--- src/rtl/mem_port_arbiter.sv ---
// mem_port_arbiter: shares one single-port byte-lane Memory between the
// instruction-fetch (IF) and load/store (LS) requesters. At most one grant per
// cycle. The granted request drives the Memory directly. The 1-cycle registered
// response is then routed back to the requester that owns it.
// Build option: define MEMARB_ROUND_ROBIN_EN for alternating arbitration.
// The default build uses LS priority with an IF starvation guard.
module mem_port_arbiter #(
  parameter int STARVE_LIMIT = 4
) (
  input  logic        i_clk,
  input  logic        i_reset,
  input  logic        i_if_req,
  input  logic [31:0] i_if_addr,
  output logic        o_if_gnt,
  output logic        o_if_rvalid,
  output logic [31:0] o_if_rdata,
  input  logic        i_ls_req,
  input  logic [31:0] i_ls_addr,
  input  logic [31:0] i_ls_wdata,
  input  logic [1:0]  i_ls_wr_mask,
  input  logic [2:0]  i_ls_rd_mask,
  output logic        o_ls_gnt,
  output logic        o_ls_rvalid,
  output logic [31:0] o_ls_rdata,
  output logic        o_ls_err_misaligned,
  output logic        o_ls_err_rdmask,
  output logic [31:0] o_mem_address,
  output logic [31:0] o_mem_wr_data,
  output logic [1:0]  o_mem_wr_mask,
  output logic [2:0]  o_mem_rd_mask,
  input  logic [31:0] i_mem_rd_data,
  input  logic        i_mem_err_misaligned,
  input  logic        i_mem_err_rdmask
);

  localparam logic [2:0] RD_MASK_XX = 3'd5;

  typedef enum logic [1:0] {RSP_NONE, RSP_IF, RSP_LS} rsp_t;

  rsp_t state_reg, state_next;
  logic ls_xx_reg, ls_xx_next;   // in-flight LS access carried rd_mask XX
  logic if_gnt, ls_gnt;

`ifdef MEMARB_ROUND_ROBIN_EN
  logic last_ls_reg, last_ls_next;   // 1 = LS received the most recent grant

  // Alternate on a tie. A lone requester always wins. Reset suppresses grants.
  always_comb begin
    if_gnt       = 1'b0;
    ls_gnt       = 1'b0;
    last_ls_next = last_ls_reg;
    if (!i_reset) begin
      if (i_if_req && i_ls_req) begin
        if_gnt = last_ls_reg;
        ls_gnt = !last_ls_reg;
      end else begin
        if_gnt = i_if_req;
        ls_gnt = i_ls_req;
      end
    end
    if (if_gnt)
      last_ls_next = 1'b0;
    else if (ls_gnt)
      last_ls_next = 1'b1;
  end

  // Last-grant register; resets to IF so LS wins the first tie.
  always_ff @(posedge i_clk or posedge i_reset) begin
    if (i_reset)
      last_ls_reg <= 1'b0;
    else
      last_ls_reg <= last_ls_next;
  end
`else
  localparam int CNT_W = $clog2(STARVE_LIMIT + 1);
  localparam logic [CNT_W-1:0] CNT_MAX = CNT_W'(STARVE_LIMIT);

  logic [CNT_W-1:0] starve_cnt_reg, starve_cnt_next;
  logic             if_force;

  // LS wins unless IF has been held off STARVE_LIMIT cycles in a row.
  always_comb begin
    if_force = i_if_req && (starve_cnt_reg == CNT_MAX);
    ls_gnt   = !i_reset && i_ls_req && !if_force;
    if_gnt   = !i_reset && i_if_req && !ls_gnt;
    if (i_if_req && !if_gnt)
      starve_cnt_next = (starve_cnt_reg == CNT_MAX) ? starve_cnt_reg
                                                    : starve_cnt_reg + CNT_W'(1);
    else
      starve_cnt_next = '0;
  end

  // Count of consecutive denied IF request cycles.
  always_ff @(posedge i_clk or posedge i_reset) begin
    if (i_reset)
      starve_cnt_reg <= '0;
    else
      starve_cnt_reg <= starve_cnt_next;
  end
`endif

  assign o_if_gnt = if_gnt;
  assign o_ls_gnt = ls_gnt;

  // Drive the Memory from the granted request. When idle, use a side-effect-free access.
  always_comb begin
    o_mem_address = 32'd0;
    o_mem_wr_data = 32'd0;
    o_mem_wr_mask = 2'd0;
    o_mem_rd_mask = RD_MASK_XX;
    if (ls_gnt) begin
      o_mem_address = i_ls_addr;
      o_mem_wr_data = i_ls_wdata;
      o_mem_wr_mask = i_ls_wr_mask;
      o_mem_rd_mask = i_ls_rd_mask;
    end else if (if_gnt) begin
      o_mem_address = i_if_addr;
      o_mem_rd_mask = 3'd0;
    end
  end

  // Next owner of the Memory response is whoever is granted this cycle.
  always_comb begin
    state_next = RSP_NONE;
    if (if_gnt)
      state_next = RSP_IF;
    else if (ls_gnt)
      state_next = RSP_LS;
    ls_xx_next = ls_gnt && (i_ls_rd_mask == RD_MASK_XX);
  end

  // Response-owner register; reset drops any in-flight response.
  always_ff @(posedge i_clk or posedge i_reset) begin
    if (i_reset) begin
      state_reg <= RSP_NONE;
      ls_xx_reg <= 1'b0;
    end else begin
      state_reg <= state_next;
      ls_xx_reg <= ls_xx_next;
    end
  end

  // Route the Memory response and errors to the owner only.
  always_comb begin
    o_if_rvalid         = 1'b0;
    o_if_rdata          = 32'd0;
    o_ls_rvalid         = 1'b0;
    o_ls_rdata          = 32'd0;
    o_ls_err_misaligned = 1'b0;
    o_ls_err_rdmask     = 1'b0;
    case (state_reg)
      RSP_IF: begin
        o_if_rvalid = 1'b1;
        o_if_rdata  = i_mem_rd_data;
      end
      RSP_LS: begin
        o_ls_rvalid         = 1'b1;
        o_ls_rdata          = ls_xx_reg ? 32'd0 : i_mem_rd_data;
        o_ls_err_misaligned = i_mem_err_misaligned;
        o_ls_err_rdmask     = i_mem_err_rdmask;
      end
      default: ;
    endcase
  end

endmodule

--- config.mk ---
export PLATFORM = ihp-sg13g2
export DESIGN_NAME = mem_port_arbiter
export DESIGN_NICKNAME = d
export VERILOG_FILES = /design/src/rtl/mem_port_arbiter.sv
export SDC_FILE = /design/constraint.sdc
export NUM_CORES = 1
export LEC_CHECK = 0
export ABC_CLOCK_PERIOD_IN_PS = 2500
export BUFFER_PORTS_ARGS = -buffer_cell sg13g2_buf_4
export CORE_ASPECT_RATIO = 0.75
export CORE_MARGIN = 20
export CORE_UTILIZATION = 32
export DETAILED_ROUTE_END_ITERATION = 7
export GPL_TIMING_DRIVEN = 0
export HOLD_SLACK_MARGIN = 0.15
export PLACE_DENSITY = 0.86
export SLEW_MARGIN = 30
export SYNTH_ARGS = -nofsm -noshare
export SYNTH_HDL_FRONTEND = slang
export SYNTH_SLANG_ARGS = --single-unit
--- constraint.sdc ---
create_clock -name i_clk -period 2.5 [get_ports i_clk]
set_clock_uncertainty 0.1 [all_clocks]
set_input_delay 0.125 -clock i_clk [delete_from_list [all_inputs] [get_ports i_clk]]
set_output_delay 0.125 -clock i_clk [all_outputs]
set_load 0.02 [all_outputs]
* Word level (Yosys, flattened, before mapping)
Cells that the tools add are included.
Cells by class: $add $sub $neg 1, equal/unequal tests 5, reduce and logical (&&, ||, !) cells 11, mux-type cells 17
Operators with widths (number):
- 2-to-1 mux 32 bit | 6
- 2-to-1 mux 3 bit | 4
- logical AND 1 bit | 7
- equality test 3 bit, second input constant | 2
- 2-to-1 mux 2 bit | 3
- logical NOT 1 bit | 4
- 2-to-1 mux 1 bit | 4
- adder 3 x 1 -> 3 bit, second input constant | 1
- equality test 2 x 1 -> 1 bit, second input constant | 1
- equality test 2 bit, second input constant | 1
- inequality test 2 bit, second input constant | 1
Word-level totals: flip-flop bits (word level) 6, output and inout bits 139, logic and storage cells 37

* Depth between registers and ports, before layout
Gate-level depths: netlist of the first run.
depth after elaboration 9, gate-level depth with buffers 6, mapped depth without buffers 5

* Least setup slack after synthesis of the first run
Ideal clock, no wire load.
path type reg-to-output, start reg starve_cnt_reg[1], end out o_mem_address[10], data arrival time 848 ps, buffers on the path 2, data required time 2275 ps, path slack 1427 ps, stages on the path, launching flop included 7, cell sequence dfrbpq_1 -> nand2b_1 -> o21ai_1 -> nand3_1 -> buf_4 -> buf_8 -> o21ai_1
On the way: word-level cells in the longest chain between the ends 8
Ends and longest elaborated chain:
- start, declared | line 78 | logic [CNT_W-1:0] starve_cnt_reg, starve_cnt_next;
- start signal, assigned | line 98 | starve_cnt_reg <= starve_cnt_next;
- equality test 3 bit * | line 83 | if_force = i_if_req && (starve_cnt_reg == CNT_MAX);
- logical AND 1 bit * | line 83
- logical NOT 1 bit * | line 84 | ls_gnt = !i_reset && i_ls_req && !if_force;
- logical AND 1 bit * | line 84
- logical NOT 1 bit | line 85 | if_gnt = !i_reset && i_if_req && !ls_gnt;
- logical AND 1 bit | line 85
- 2-to-1 mux 32 bit | line 116 | end else if (if_gnt) begin
- 2-to-1 mux 32 bit * | line 111 | if (ls_gnt) begin
- end, declared | line 27 | output logic [31:0] o_mem_address,
Mark *: on every way between the ends. The rest lies on a longest branch, timed or not.

* Final worst setup path of the first run
start in i_if_req, end out o_mem_address[8]
On the way: word-level cells in the longest chain between the ends 7
Ends and longest elaborated chain:
- start, declared | line 12 | input logic i_if_req,
- logical AND 1 bit | line 83
- logical NOT 1 bit | line 84
- logical AND 1 bit | line 84
- logical NOT 1 bit | line 85
- logical AND 1 bit | line 85
- 2-to-1 mux 32 bit | line 116
- 2-to-1 mux 32 bit * | line 111
Marked as above.

==> results of run 1 <==
-- layout by cell type, fill, tap and decap left out, drive strengths merged --
cell           n
buf          315
and2         101
inv           37
o21ai         33
nand2         33
dfrbpq         6
dlygate4sd3    5
nor2b          5
and3           3
a21oi          3
nand2b         2
nand3          1
xor2           1
and4           1
or2            1
xnor2          1
-- cells by family after synthesis --
family	after synthesis	share of synthesized area, %
XOR/XNOR	2	1.20
flip-flops	6	12.1
AO/OA/AOI/OAI	36	13.5
AND/OR/NAND/NOR	147	53.4
buffers and inverters	56	19.8
-- per-stage QoR --
| step | instances | setup slack (ns) | instance area (sq um) | power (mW) | util, % |
|---|---|---|---|---|---|
| final | 548 | 0.729 | 6690 | 0.611 | 92.8 |
| after global routing | 548 | 0.650 | 6690 | 0.636 | 92.8 |
| after CTS | 548 | 0.765 | 6690 | 0.607 | 92.8 |
| after detailed placement | 540 | 1.13 | 6560 | 0.534 | 91.1 |
| after global placement | 524 | 1.32 | 6450 | 0.518 | 89.5 |
| after floorplan | 247 | 1.43 | 2430 | 0.278 | - |
-- worst max path at each step --
stage                                              from                 to  slack [ns]  cells after the start
after global routing                           i_if_req   o_mem_address[8]        0.65                     10
final                                          i_if_req   o_mem_address[8]        0.73                     10
after detailed placement  starve_cnt_reg[1]$_DFFE_PP0P_   o_mem_address[8]        1.13                      8
after global placement    starve_cnt_reg[1]$_DFFE_PP0P_  o_mem_address[10]        1.32                      7
after CTS                                       i_reset   o_mem_address[8]        0.77                      9
after floorplan           starve_cnt_reg[1]$_DFFE_PP0P_  o_mem_address[10]        1.43                      6
-- where the power goes --
group | switching [mW] | internal [mW]
clock | 0.0258 | 0.0438
combinational | 0.165 | 0.237
sequential | 0.00327 | 0.136
total | 0.194 | 0.417
-- final cells by class --
class | count | area share (%)
plain buffers | 19 | 4.18
clock buffers | 3 | 0.651
inverters | 37 | 3.01
multi-input cells | 185 | 24.7
flip-flops and latches | 6 | 4.39
repair buffers | 298 | 63.1
-- worst min-delay path: cells and delay by family, from the launching register on --
kind | cells | cell delay, ns
DFF | 1 | 0.21
xor gates and xnor gates | 1 | 0.09
and+or+nand+nor | 1 | 0.09
-- repair_timing --
action	in CTS	in global routing
endpoints found under the hold margin	4	0
setup endpoints to repair	0	0
hold buffers	5	0
-- per-layer routing --
metal	part of all wire (%)	track usage, %	vias up
Metal4	3.9	0.339	0
Metal3	49	21.8	99
Metal2	47	32.0	1148
Metal5	0	0	-
Metal1	-	-	1347
==> run summary, run 1 <==
The flow ran to the end, and the final reports show no timing, DRC or antenna violations. Once the clock tree was built, the resizer swapped 0 gates to a different size. Counting every instance in the synthesized netlist gives 247. Critical path capture point type: an output port. The number of hold violations in the final report was 0. Leading cell type by number of instances after synthesis: and2_1. After the last flow step, the layout net total stands at 689. The clock latency of the later-clocked register in the worst-skew pair was 0.16 ns; the number of flip-flops under the largest register name was 3. The final-layout fill cell count is 190. For the number of max-fanout violations in the final report, the log shows 0. The required time of the critical path came out at 2.28 ns. The synthesis-to-layout area growth came out at 176%. The initial standard-cell utilization of the core was 33.7%.

The run gives 19 as the floorplan row count. Detailed routing placed a total of 8140 microns of wire on Metal3. Averaged over all synthesized cells, the footprint is 9.83 sq um. The actual slew at the worst max-slew pin works out to 0.197 ns.

For this run, design rule violations remaining after detail routing come to 0. The tools report the post-synth design cell area as 2430 sq um. Across the VDD grid, the largest voltage drop is 1.03 mV. In this run the worst path has a maximum fanout of 8.

The tools report the number of design-rule violations left by the first detailed-router iteration as 114. Setup repair after global routing left no endpoint under its margin. For this run, the detailed router's first-pass iteration total came to 4. In the synthesized netlist, the cells that appear most often are and2_1, inv_1, nand2_1, o21ai_1. The via count of the first global-routing pass is 2542, and the count of synthesis-stage warnings from yosys is 1. The aggregate negative setup slack is 0 ns. The worst hold slack came out at 0.313 ns. In this run the critical register-to-register path is captured at ls_xx_reg$_DFF_PP0_. Die boundary width: 141 microns. In the post-synthesis netlist, the biggest area contributors are and2_1, o21ai_1, dfrbpq_1. The number of clock buffers added by TritonCTS is 3. Wires add up to 16600 microns.

The detailed-placement wirelength estimate came out at 14900 microns. No sink is reached through more buffers than the 2 on the longest clock path. The die is 115 microns tall. The critical path is of the in2out type. The cell at the slowest stage of the critical path was dlygate4sd3_1. The top cell type by total area after synthesis is and2_1. The repair_antennas step left the layout with diodes totalling 0. The pin count of the biggest net entering global routing is 9, and the worst reg2reg path depth is 5.

At the worst endpoint, the arrival time is 1.55 ns. In the final layout, the share of cells above drive strength 1 is 54.2%. TritonCTS built the clock tree.

Measured against its own limit, the worst slew margin works out to 92.1%. After global routing the overflow that remains totals 0. The logs give 386 for the number of nets in the synthesized netlist and 7200 sq um for the placeable core area.

The tools report the cell chosen for the clock root as buf_4. The terminating pin of the worst hold path was starve_cnt_reg[1]$_DFFE_PP0P_. In this run the critical register-to-register path is launched from starve_cnt_reg[0]$_DFFE_PP0P_.

Counting stages on the worst path, the most repeated cell is buf_4. The tree built by TritonCTS fans out to 6 sinks. The total number of vias was 2594; the global router's overall resource usage was 13.2%.

Routability-driven placement finished with a final weighted congestion of 0.696. Registers take 294 sq um. For this run, the leading register cell type out of synthesis is dfrbpq_1.

Along the worst hold path, the cell count comes to 2. The sequential element share of the synthesized area was 12.1%. Once the clock tree was built, the setup fixing pass inserted 0 buffers. The count of nets left with antenna violations after detail routing was 0.

The number of synthesized register bits came out at 6. After detailed routing, the number of vias per cell comes to 4.73. In the final routing, the length of wire on Metal2 measures 7860 microns.

Port buffering added 277 buffers. Dividing the detail-routed wire length by the instance count gives 30.4 microns. The min-delay analysis places its worst path in the category reg2reg. Across the placement rows, the number of tap cells is 0. The tools report the worst reg-to-reg setup slack as 1.18 ns. For this design the static power due to leakage is 143 nW.

In this design, the largest share of critical-path delay is due to buffers and inverters. The multi-input combinational cells in the finished layout cover a total of 1650 sq um. The tools report the initial antenna violation count as 0.

The fmax is 565 MHz, and the clock transition at the register clock pins on the worst setup and hold paths after CTS is 0.04 ns. The startpoint identified for the worst hold timing path is starve_cnt_reg[1]$_DFFE_PP0P_. The critical path goes through dlygate4sd3_1 -> buf_4 -> nor2b_1 -> a21oi_1 -> buf_2 -> buf_4 -> buf_1 -> nand2_1 -> o21ai_1 -> buf_4. The post-route fraction of the period consumed by the critical path works out to 70.8%.

The Metal4 wire length came out at 643 microns. The wire length of the first global-routing pass is 22700 microns, and the clock period minus worst slack is 1.77 ns. The critical path contains buffers and inverters numbering 6 combined. Setup violations remaining at the end of the flow were counted as 0. The type of element launching the critical path is a primary input. During I/O placement, the number of pins put on the boundary was 278. Number of levels the H-tree was split into: 1. The number of pins with negative max-slew slack in the final report came out at 0. Dividing total power by cell area gives a power density of 91.4 nW/um^2. The tool flagged a number of max-cap violations equal to 0. The area enclosed by the die boundary is 16200 sq um. Synthesis instantiated 19 different standard cells from the library.

On the worst path, the slowest cell contributes a delay of 0.37 ns. The portion of synthesized cell area occupied by the leading cell type works out to 37.7%.
(Power assumes the default switching activity.)
==> inputs of run 2 (changes only) <==
ABC_AREA = 1   (was default)
ABC_CLOCK_PERIOD_IN_PS = 1500   (was 2500)
CORE_UTILIZATION = 30   (was 32)
PLACE_DENSITY = 0.77   (was 0.86)
clock period = 1.5 ns   (was 2.5 ns; I/O delays follow)
==> run summary, run 2 <==
The tools report the pin count of the biggest net entering global routing as 9 (unchanged). The tools report the sequential element share of the synthesized area as 9.91% (was 12.1%). The worst flop-to-flop path endpoint is ls_xx_reg$_DFF_PP0_ (unchanged). The tools report the multi-input gate area in the final layout as 2010 sq um (was 1650 sq um). The initial standard-cell utilization of the core is 31.2% (was 33.7%), and the floorplan row count is 22 (was 19). The number of buffers created by CTS came out at 3 (unchanged). The die boundary width was 155 microns (was 141 microns). The cell depth of the worst hold path was 3 (was 2).

The tools report the Metal4 routing resource usage after global routing as 0% (was 0.339%). Final weighted congestion in routability-driven placement: 0.654 (was 0.696). The run gives 1.10 mW (was 611 uW) as the total power after layout. The number of flip-flops under the largest register name is 3 (unchanged). Source of the worst hold timing path: i_ls_wdata[9] (was starve_cnt_reg[1]$_DFFE_PP0P_). The tools report the switching power of the nets as 351 uW (was 194 uW). Top cells by instance count after synthesis: nor2_1, inv_1, nand2_1, nand4_1, nand3_1 (was and2_1, inv_1, nand2_1, o21ai_1). The run finished with clean final reports. The count of synthesis-stage warnings from yosys is 1 (unchanged), and the cell count after placement is 603 (was 540). The share of total power in combinational logic is 68.7% (was 65.8%). The total of endpoints with negative setup slack in the final report was 0 (unchanged). The top cell type by total area after synthesis was nor2_1 (was and2_1). The run gives 104 (was 114) as the number of design-rule violations left by the first detailed-router iteration.

Type of element launching the critical path: a primary input (unchanged). The worst reg-to-reg setup slack is 0.28 ns (was 1.18 ns). The logs give 2957 (was 2594) for the total number of vias and 3.88 mV (was 1.03 mV) for the largest vdd supply drop. The count of port buffers added during placement was 276 (was 277); the share of power burned in the clock network was 10.3% (was 11.4%). Synthesis-to-layout area growth: 151% (was 176%). The portion of synthesized cell area occupied by the leading cell type works out to 16.6% (was 37.7%). The post-detailed-route via-to-cell ratio was 4.82 (was 4.73); the number of levels the H-tree was split into was 1 (unchanged). The reg-to-reg startpoint was starve_cnt_reg[2]$_DFFE_PP0P_ (was starve_cnt_reg[0]$_DFFE_PP0P_).

The clock sink count was 6 (unchanged). The internal power of the cells is 744 uW (was 417 uW). The layer with the highest usage after global routing is Metal2 (unchanged). The number of hold violations in the final report was 0 (unchanged). Derived from the worst setup path, the maximum achievable clock frequency is 689 MHz.

Post-synth design cell area: 2960 sq um (was 2430 sq um). Most instantiated flip-flop cell in the synthesis netlist: dfrbpq_1 (unchanged). The power density of the placed cells is 147 nW/um^2 (was 91.4 nW/um^2). The number of synthesized register bits was 6 (unchanged). The fraction of Metal3 tracks used by global routing is 20.2% (was 21.8%), and the largest driver fanout on the critical path is 2 (was 8).

The clock latency of the later-clocked register in the worst-skew pair was 0.16 ns (about the same); the number of max-fanout violations in the final report was 0 (unchanged). The routed wirelength normalized by instance count was 28.3 microns (was 30.4 microns). For the buffer levels on the longest clock path, the log shows 2 (unchanged).

The tools report the area enclosed by the die boundary as 19500 sq um (was 16200 sq um). The number of inserted diodes came out at 0 (unchanged). The tools report the inserted tap cell count as 0 (unchanged).

The post-route fraction of the period consumed by the critical path was 96.8%; the global router's overall resource usage was 11.6% (was 13.2%). The Metal2 capacity usage during global routing was 26.8% (was 32.0%). The total I/O pin count is 278 (unchanged), and the clock period minus worst slack is 1.45 ns. The number of remaining DRC errors is 0 (unchanged), and the synthesized area per cell is 9.95 sq um (was 9.83 sq um). For the wire length of the first global-routing pass, the log shows 24700 microns (was 22700 microns).

The tools report the sequential power share as 21.0% (was 22.8%). The worst slew margin relative to its limit came out at 91.9% (was 92.1%). The cell chosen for the clock root was buf_4 (unchanged). For the placeable core area, the log shows 9500 sq um (was 7200 sq um).

The worst reg2reg path depth is 8 (was 5). The detailed-placement wirelength estimate is 16000 microns (was 14900 microns). Commonest non-fill, non-tap cells in the layout: buf_4, nor2_1, nand2_1, inv_1, nand4_1 (was buf_4, and2_1, inv_1). The floorplan die height came out at 126 microns (was 115 microns). Required time of the critical path: 1.44 ns (was 2.28 ns). The tools report the number of different library cells in the post-synthesis netlist as 18 (was 19). The leading cell type by number of instances after synthesis is nor2_1 (was and2_1). The fraction of final layout cells sized beyond drive strength 1 works out to 56.3% (was 54.2%). The critical path capture point type is a flip-flop (was an output port). Worst hold slack: 0.255 ns (was 0.313 ns). The terminating pin of the worst hold path was o_mem_wr_data[9] (was starve_cnt_reg[1]$_DFFE_PP0P_). The initial antenna violation count is 0 (unchanged). The final cell count without fillers was 613 (was 548). Type of the setup path with the least slack: in2reg (was in2out). The tools report the post-layout net count as 754 (was 689).

The switching power share of the total came out at 32.1% (was 31.8%). The sequential standard cell area is 298 sq um (was 294 sq um). The run gives 298 (was 247) as the gate count of the mapped netlist. Class of the tightest hold or removal check: in2out (was reg2reg). For the total wire length after detailed routing, the log shows 17300 microns (was 16600 microns). For the number of nets in the synthesized netlist, the log shows 437 (was 386). The total congestion overflow is 0 (unchanged). The count of nets left with antenna violations after detail routing was 0 (unchanged). The commonest non-fill, non-tap cell in the layout is buf_4 (unchanged). The critical path startpoint was i_ls_rd_mask[2] (was i_if_req).

The logs give 423 (was 190) for the final-layout fill cell count and 3098 (was 2542) for the via count of the first global-routing pass. The clock transition at the register clock pins on the worst setup and hold paths after CTS works out to 0.03 ns (was 0.04 ns). The tools report the number of max-capacitance violations reported as 0 (unchanged). The data arrival time of the worst path came out at 1.40 ns (was 1.55 ns).

For the number of pins with negative max-slew slack in the final report, the log shows 0 (unchanged). Leakage power: 225 nW (was 143 nW). TritonCTS built the clock tree. Leading cell types by total area after synthesis: nor2_1, nand4_1, nor2b_2 (was and2_1, o21ai_1, dfrbpq_1). The total iterations of the first detailed-routing run was 4 (unchanged); the actual slew at the worst max-slew pin was 0.204 ns (was 0.197 ns).
[run 2: changes by cell type in the layout (fill, tap and decap cells not counted), moves of 11 or more]
cell,change
and2_1,-101
buf_1,+11
nand3_1,+32
nand4_1,+34
nor2_1,+68
nor2b_2,+26
o21ai_1,-33
[run 2: worst max-delay path by stage]
stage | slack, ns | to | cells after the start
6_report | 0.05 | ls_xx_reg$_DFF_PP0_ | 6
5_1_grt | -0.001 | o_mem_wr_data[19] | 11
4_1_cts | 0.005 | o_mem_wr_data[14] | 12
3_5_place_dp | -0.19 | o_ls_gnt | 11
3_3_place_gp | 0.45 | o_mem_address[30] | 6
2_1_floorplan | 0.52 | o_ls_rdata[10] | 6
[run 2: logic make-up after synthesis]
family | count (synthesis) | share of synthesized area [%]
simple gates | 222 | 67.3
buf+inv | 69 | 22.3
xor+xnor | 1 | 0.490
flops | 6 | 9.91
[run 2: layout make-up]
cell class | instances | share of cell area, %
inverters | 40 | 2.98
plain buffers | 29 | 5.90
clock buffers | 3 | 0.585
multi-input cells | 223 | 27.0
repair buffers | 312 | 59.5
flip-flops and latches | 6 | 4.00
[run 2: power groups by stage]
stage / Combinational, mW / Sequential (mW) / Clock (mW)
after floorplan: 0.292 / 0.230 / 0
after global placement: 0.700 / 0.231 / 0
final: 0.752 / 0.230 / 0.113
after global routing: 0.795 / 0.231 / 0.122
after CTS: 0.741 / 0.230 / 0.116
after detailed placement: 0.727 / 0.231 / 0
[run 2: metrics by stage]
step                      utilization, %  setup TNS (ns)  cell area (sq um)  setup slack [ns]
final                               78.3               0               7440            0.0481
after floorplan                        -               0               2960             0.516
after global placement              73.4               0               6970             0.450
after detailed placement            75.6           -2.55               7180            -0.191
after global routing                78.3        -0.00129               7440          -0.00129
after CTS                           77.4               0               7360           0.00531
[run 2: critical path, cell delays in order]
cell           delay, ns
dlygate4sd3_1       0.36
buf_4               0.09
nand2_1             0.05
dlygate4sd3_1       0.38
nor2_1              0.06
dlygate4sd3_1       0.38
[run 2: metal layers]
metal   wire length (microns)  vias to the layer above
Metal1                      -                     1569
Metal2                   8700                     1351
Metal3                   8510                       37
Metal4                    142                        0
Metal5                      0                        -
[run 2: repair_timing]
| action | 4_1_cts | 5_1_grt |
|---|---|---|
| setup buffers | 0 | 1 |
| endpoints found under the hold margin | 5 | 0 |
| setup endpoints to repair | 59 | 46 |
| cloned | 0 | 0 |
| hold buffers | 6 | 0 |
| gates resized for setup | 10 | 14 |
==> inputs of run 3 (changes only) <==
RECOVER_POWER = 100   (was default)
==> run summary, run 3 (synthesized netlist as in run 2, its figures left out) <==
The run finished with clean final reports. For the required time of the critical path, the log shows 1.44 ns (about the same). For the worst hold slack, the log shows 0.258 ns (was 0.255 ns). The power density of the placed cells works out to 154 nW/um^2 (was 147 nW/um^2). The total I/O pin count was 278 (unchanged). The type of element launching the critical path is a primary input (unchanged). The logs give 91.9% (about the same) for the worst slew margin relative to its limit and 0 (unchanged) for the number of pins with negative max-slew slack in the final report. The total congestion overflow came out at 0 (unchanged). The class of the tightest hold or removal check was in2out (unchanged). The logs give 603 (unchanged) for the cell count after placement and 754 (unchanged) for the post-layout net count. Commonest non-fill, non-tap cell in the layout: buf_4 (unchanged). The logs give 4.33 mV (was 3.88 mV) for the largest vdd supply drop and 3098 (unchanged) for the via count of the first global-routing pass. The total iterations of the first detailed-routing run is 4 (unchanged), and the post-route cell area is 6570 sq um (was 7440 sq um). The run gives 2 (unchanged) as the buffer levels on the longest clock path. For the number of remaining DRC errors, the log shows 0 (unchanged). For the count of nets left with antenna violations after detail routing, the log shows 0 (unchanged). The floorplan row count came out at 22 (unchanged).

Total wire length after detailed routing: 17400 microns (was 17300 microns). The wire length the detailed router placed on Metal2 is 8600 microns (was 8700 microns). The tools report the critical path capture point type as a flip-flop (unchanged). The initial standard-cell utilization of the core came out at 31.2% (unchanged). The final cell count without fillers is 613 (unchanged), and the clock transition at the register clock pins on the worst setup and hold paths after CTS is 0.03 ns (about the same). For the number of inserted diodes, the log shows 0 (unchanged). The total of endpoints with negative setup slack in the final report came out at 0 (unchanged). The global router's overall resource usage is 11.6% (unchanged), and the number of hold violations in the final report is 0 (unchanged). The logs give 19500 sq um (unchanged) for the area enclosed by the die boundary and 0.654 (unchanged) for the final weighted congestion in routability-driven placement.

The post-route fraction of the period consumed by the critical path was 96.7% (was 96.8%); the fmax was 689 MHz (about the same). The inserted tap cell count came out at 0 (unchanged). The post-detailed-route via-to-cell ratio was 4.88 (was 4.82).

The tools report the aggregate negative setup slack as 0 ns (unchanged). The type of the setup path with the least slack was in2reg (unchanged). The tools report the leakage power as 245 nW (was 225 nW).

The number of buffers created by CTS is 3 (unchanged). The run gives 0.16 ns (about the same) as the clock latency of the later-clocked register in the worst-skew pair. The post-placement cell area was 7180 sq um (unchanged); the synthesis-to-layout area growth was 121% (was 151%). The die boundary width was 155 microns (unchanged).

The floorplan die height came out at 126 microns (unchanged). The clock sink count was 6 (unchanged); the clock period minus worst slack was 1.45 ns (about the same). The count of port buffers added during placement is 276 (unchanged), and the number of flip-flops under the largest register name is 3 (unchanged).

The total number of vias was 2990 (was 2957). The Metal4 wire length is 176 microns (was 142 microns), and the fraction of final layout cells sized beyond drive strength 1 is 36.5% (was 56.3%). The tools report the pin count of the biggest net entering global routing as 9 (unchanged).

The data arrival time of the worst path was 1.40 ns (about the same); the wire length of the first global-routing pass was 24700 microns (unchanged). The tools report the number of max-capacitance violations reported as 0 (unchanged). The actual slew at the worst max-slew pin came out at 0.204 ns (about the same). The tools report the cell chosen for the clock root as buf_4 (unchanged). The largest driver fanout on the critical path was 2 (unchanged).

The length of routed Metal3 wiring came out at 8620 microns (was 8510 microns). Placeable core area: 9500 sq um (unchanged). TritonCTS built the clock tree. Commonest non-fill, non-tap cells in the layout: buf_4, buf_1, nor2_1 (was buf_4, nor2_1, nand2_1, inv_1, nand4_1). The logs give 0 (unchanged) for the initial antenna violation count and 16000 microns (unchanged) for the detailed-placement wirelength estimate. The number of levels the H-tree was split into is 1 (unchanged). The number of design-rule violations left by the first detailed-router iteration came out at 124 (was 104). The routed wirelength normalized by instance count was 28.4 microns (was 28.3 microns).

For the utilization of the core after routing, the log shows 69.1% (was 78.3%). The tools report the number of max-fanout violations in the final report as 0 (unchanged).
-- run 3: cell count changes in the layout (fill, tap and decap cells not counted) --
cell      delta
dfrbpq_1     +1
nand2_1      +1
inv_1        +1
nand2_2      -1
buf_4      -117
dfrbpq_2     -1
buf_8        -1
inv_2        -1
buf_1      +118
-- run 3: path summary, 6_finish.rpt --
kind | startpoint | endpoint | slack [ns] | cells past startpoint
setup / recovery | i_ls_rd_mask[2] | ls_xx_reg$_DFF_PP0_ | 0.05 | 6
hold / removal | i_ls_wdata[8] | o_mem_wr_data[8] | 0.26 | 3
setup reg to reg | starve_cnt_reg[2]$_DFFE_PP0P_ | ls_xx_reg$_DFF_PP0_ | 0.27 | 8
hold reg to reg | starve_cnt_reg[2]$_DFFE_PP0P_ | starve_cnt_reg[2]$_DFFE_PP0P_ | 0.28 | 2
max in group asynchronous | i_reset | starve_cnt_reg[0]$_DFFE_PP0P_ | 0.76 | 5
min in group asynchronous | i_reset | starve_cnt_reg[0]$_DFFE_PP0P_ | 0.52 | 5
-- run 3: through the flow --
step | setup slack (ns) | power (mW)
after CTS | 0.00531 | 1.09
final | 0.0488 | 1.01
after global routing | -0.00572 | 1.06
after global placement | 0.450 | 0.930
after detailed placement | -0.191 | 0.958
after floorplan | 0.516 | 0.522
-- run 3: timing repair --
action	4_1_cts	5_1_grt
hold endpoints to repair	5	0
resized for setup	10	14
setup endpoints to repair	59	46
setup buffers	0	1
hold buffers	6	0
-- run 3: layer usage --
metal   GRT usage (%)  vias to the layer above  part of all wire (%)
Metal3           20.2                       39                    50
Metal1              -                     1569                     -
Metal5              0                        -                     0
Metal4              0                        0                   1.0
Metal2           26.8                     1382                    49
-- run 3: power breakdown --
part | internal (mW) | switching (mW)
logic | 0.366 | 0.300
clock network | 0.0728 | 0.0399
registers | 0.227 | 0.00343
-- run 3: worst max-delay path, stage by stage --
cell and delay [ns]:
dlygate4sd3_1 0.36, buf_4 0.09, nand2_1 0.05, dlygate4sd3_1 0.38, nor2_1 0.06, dlygate4sd3_1 0.38
-- run 3: layout make-up --
cell class	count	area, sq um
clock buffers	3	43.5
repair buffers	312	3560
multi-input cells	223	2010
plain buffers	29	437
fillers	520	2930
inverters	40	220
flip-flops and latches	6	296
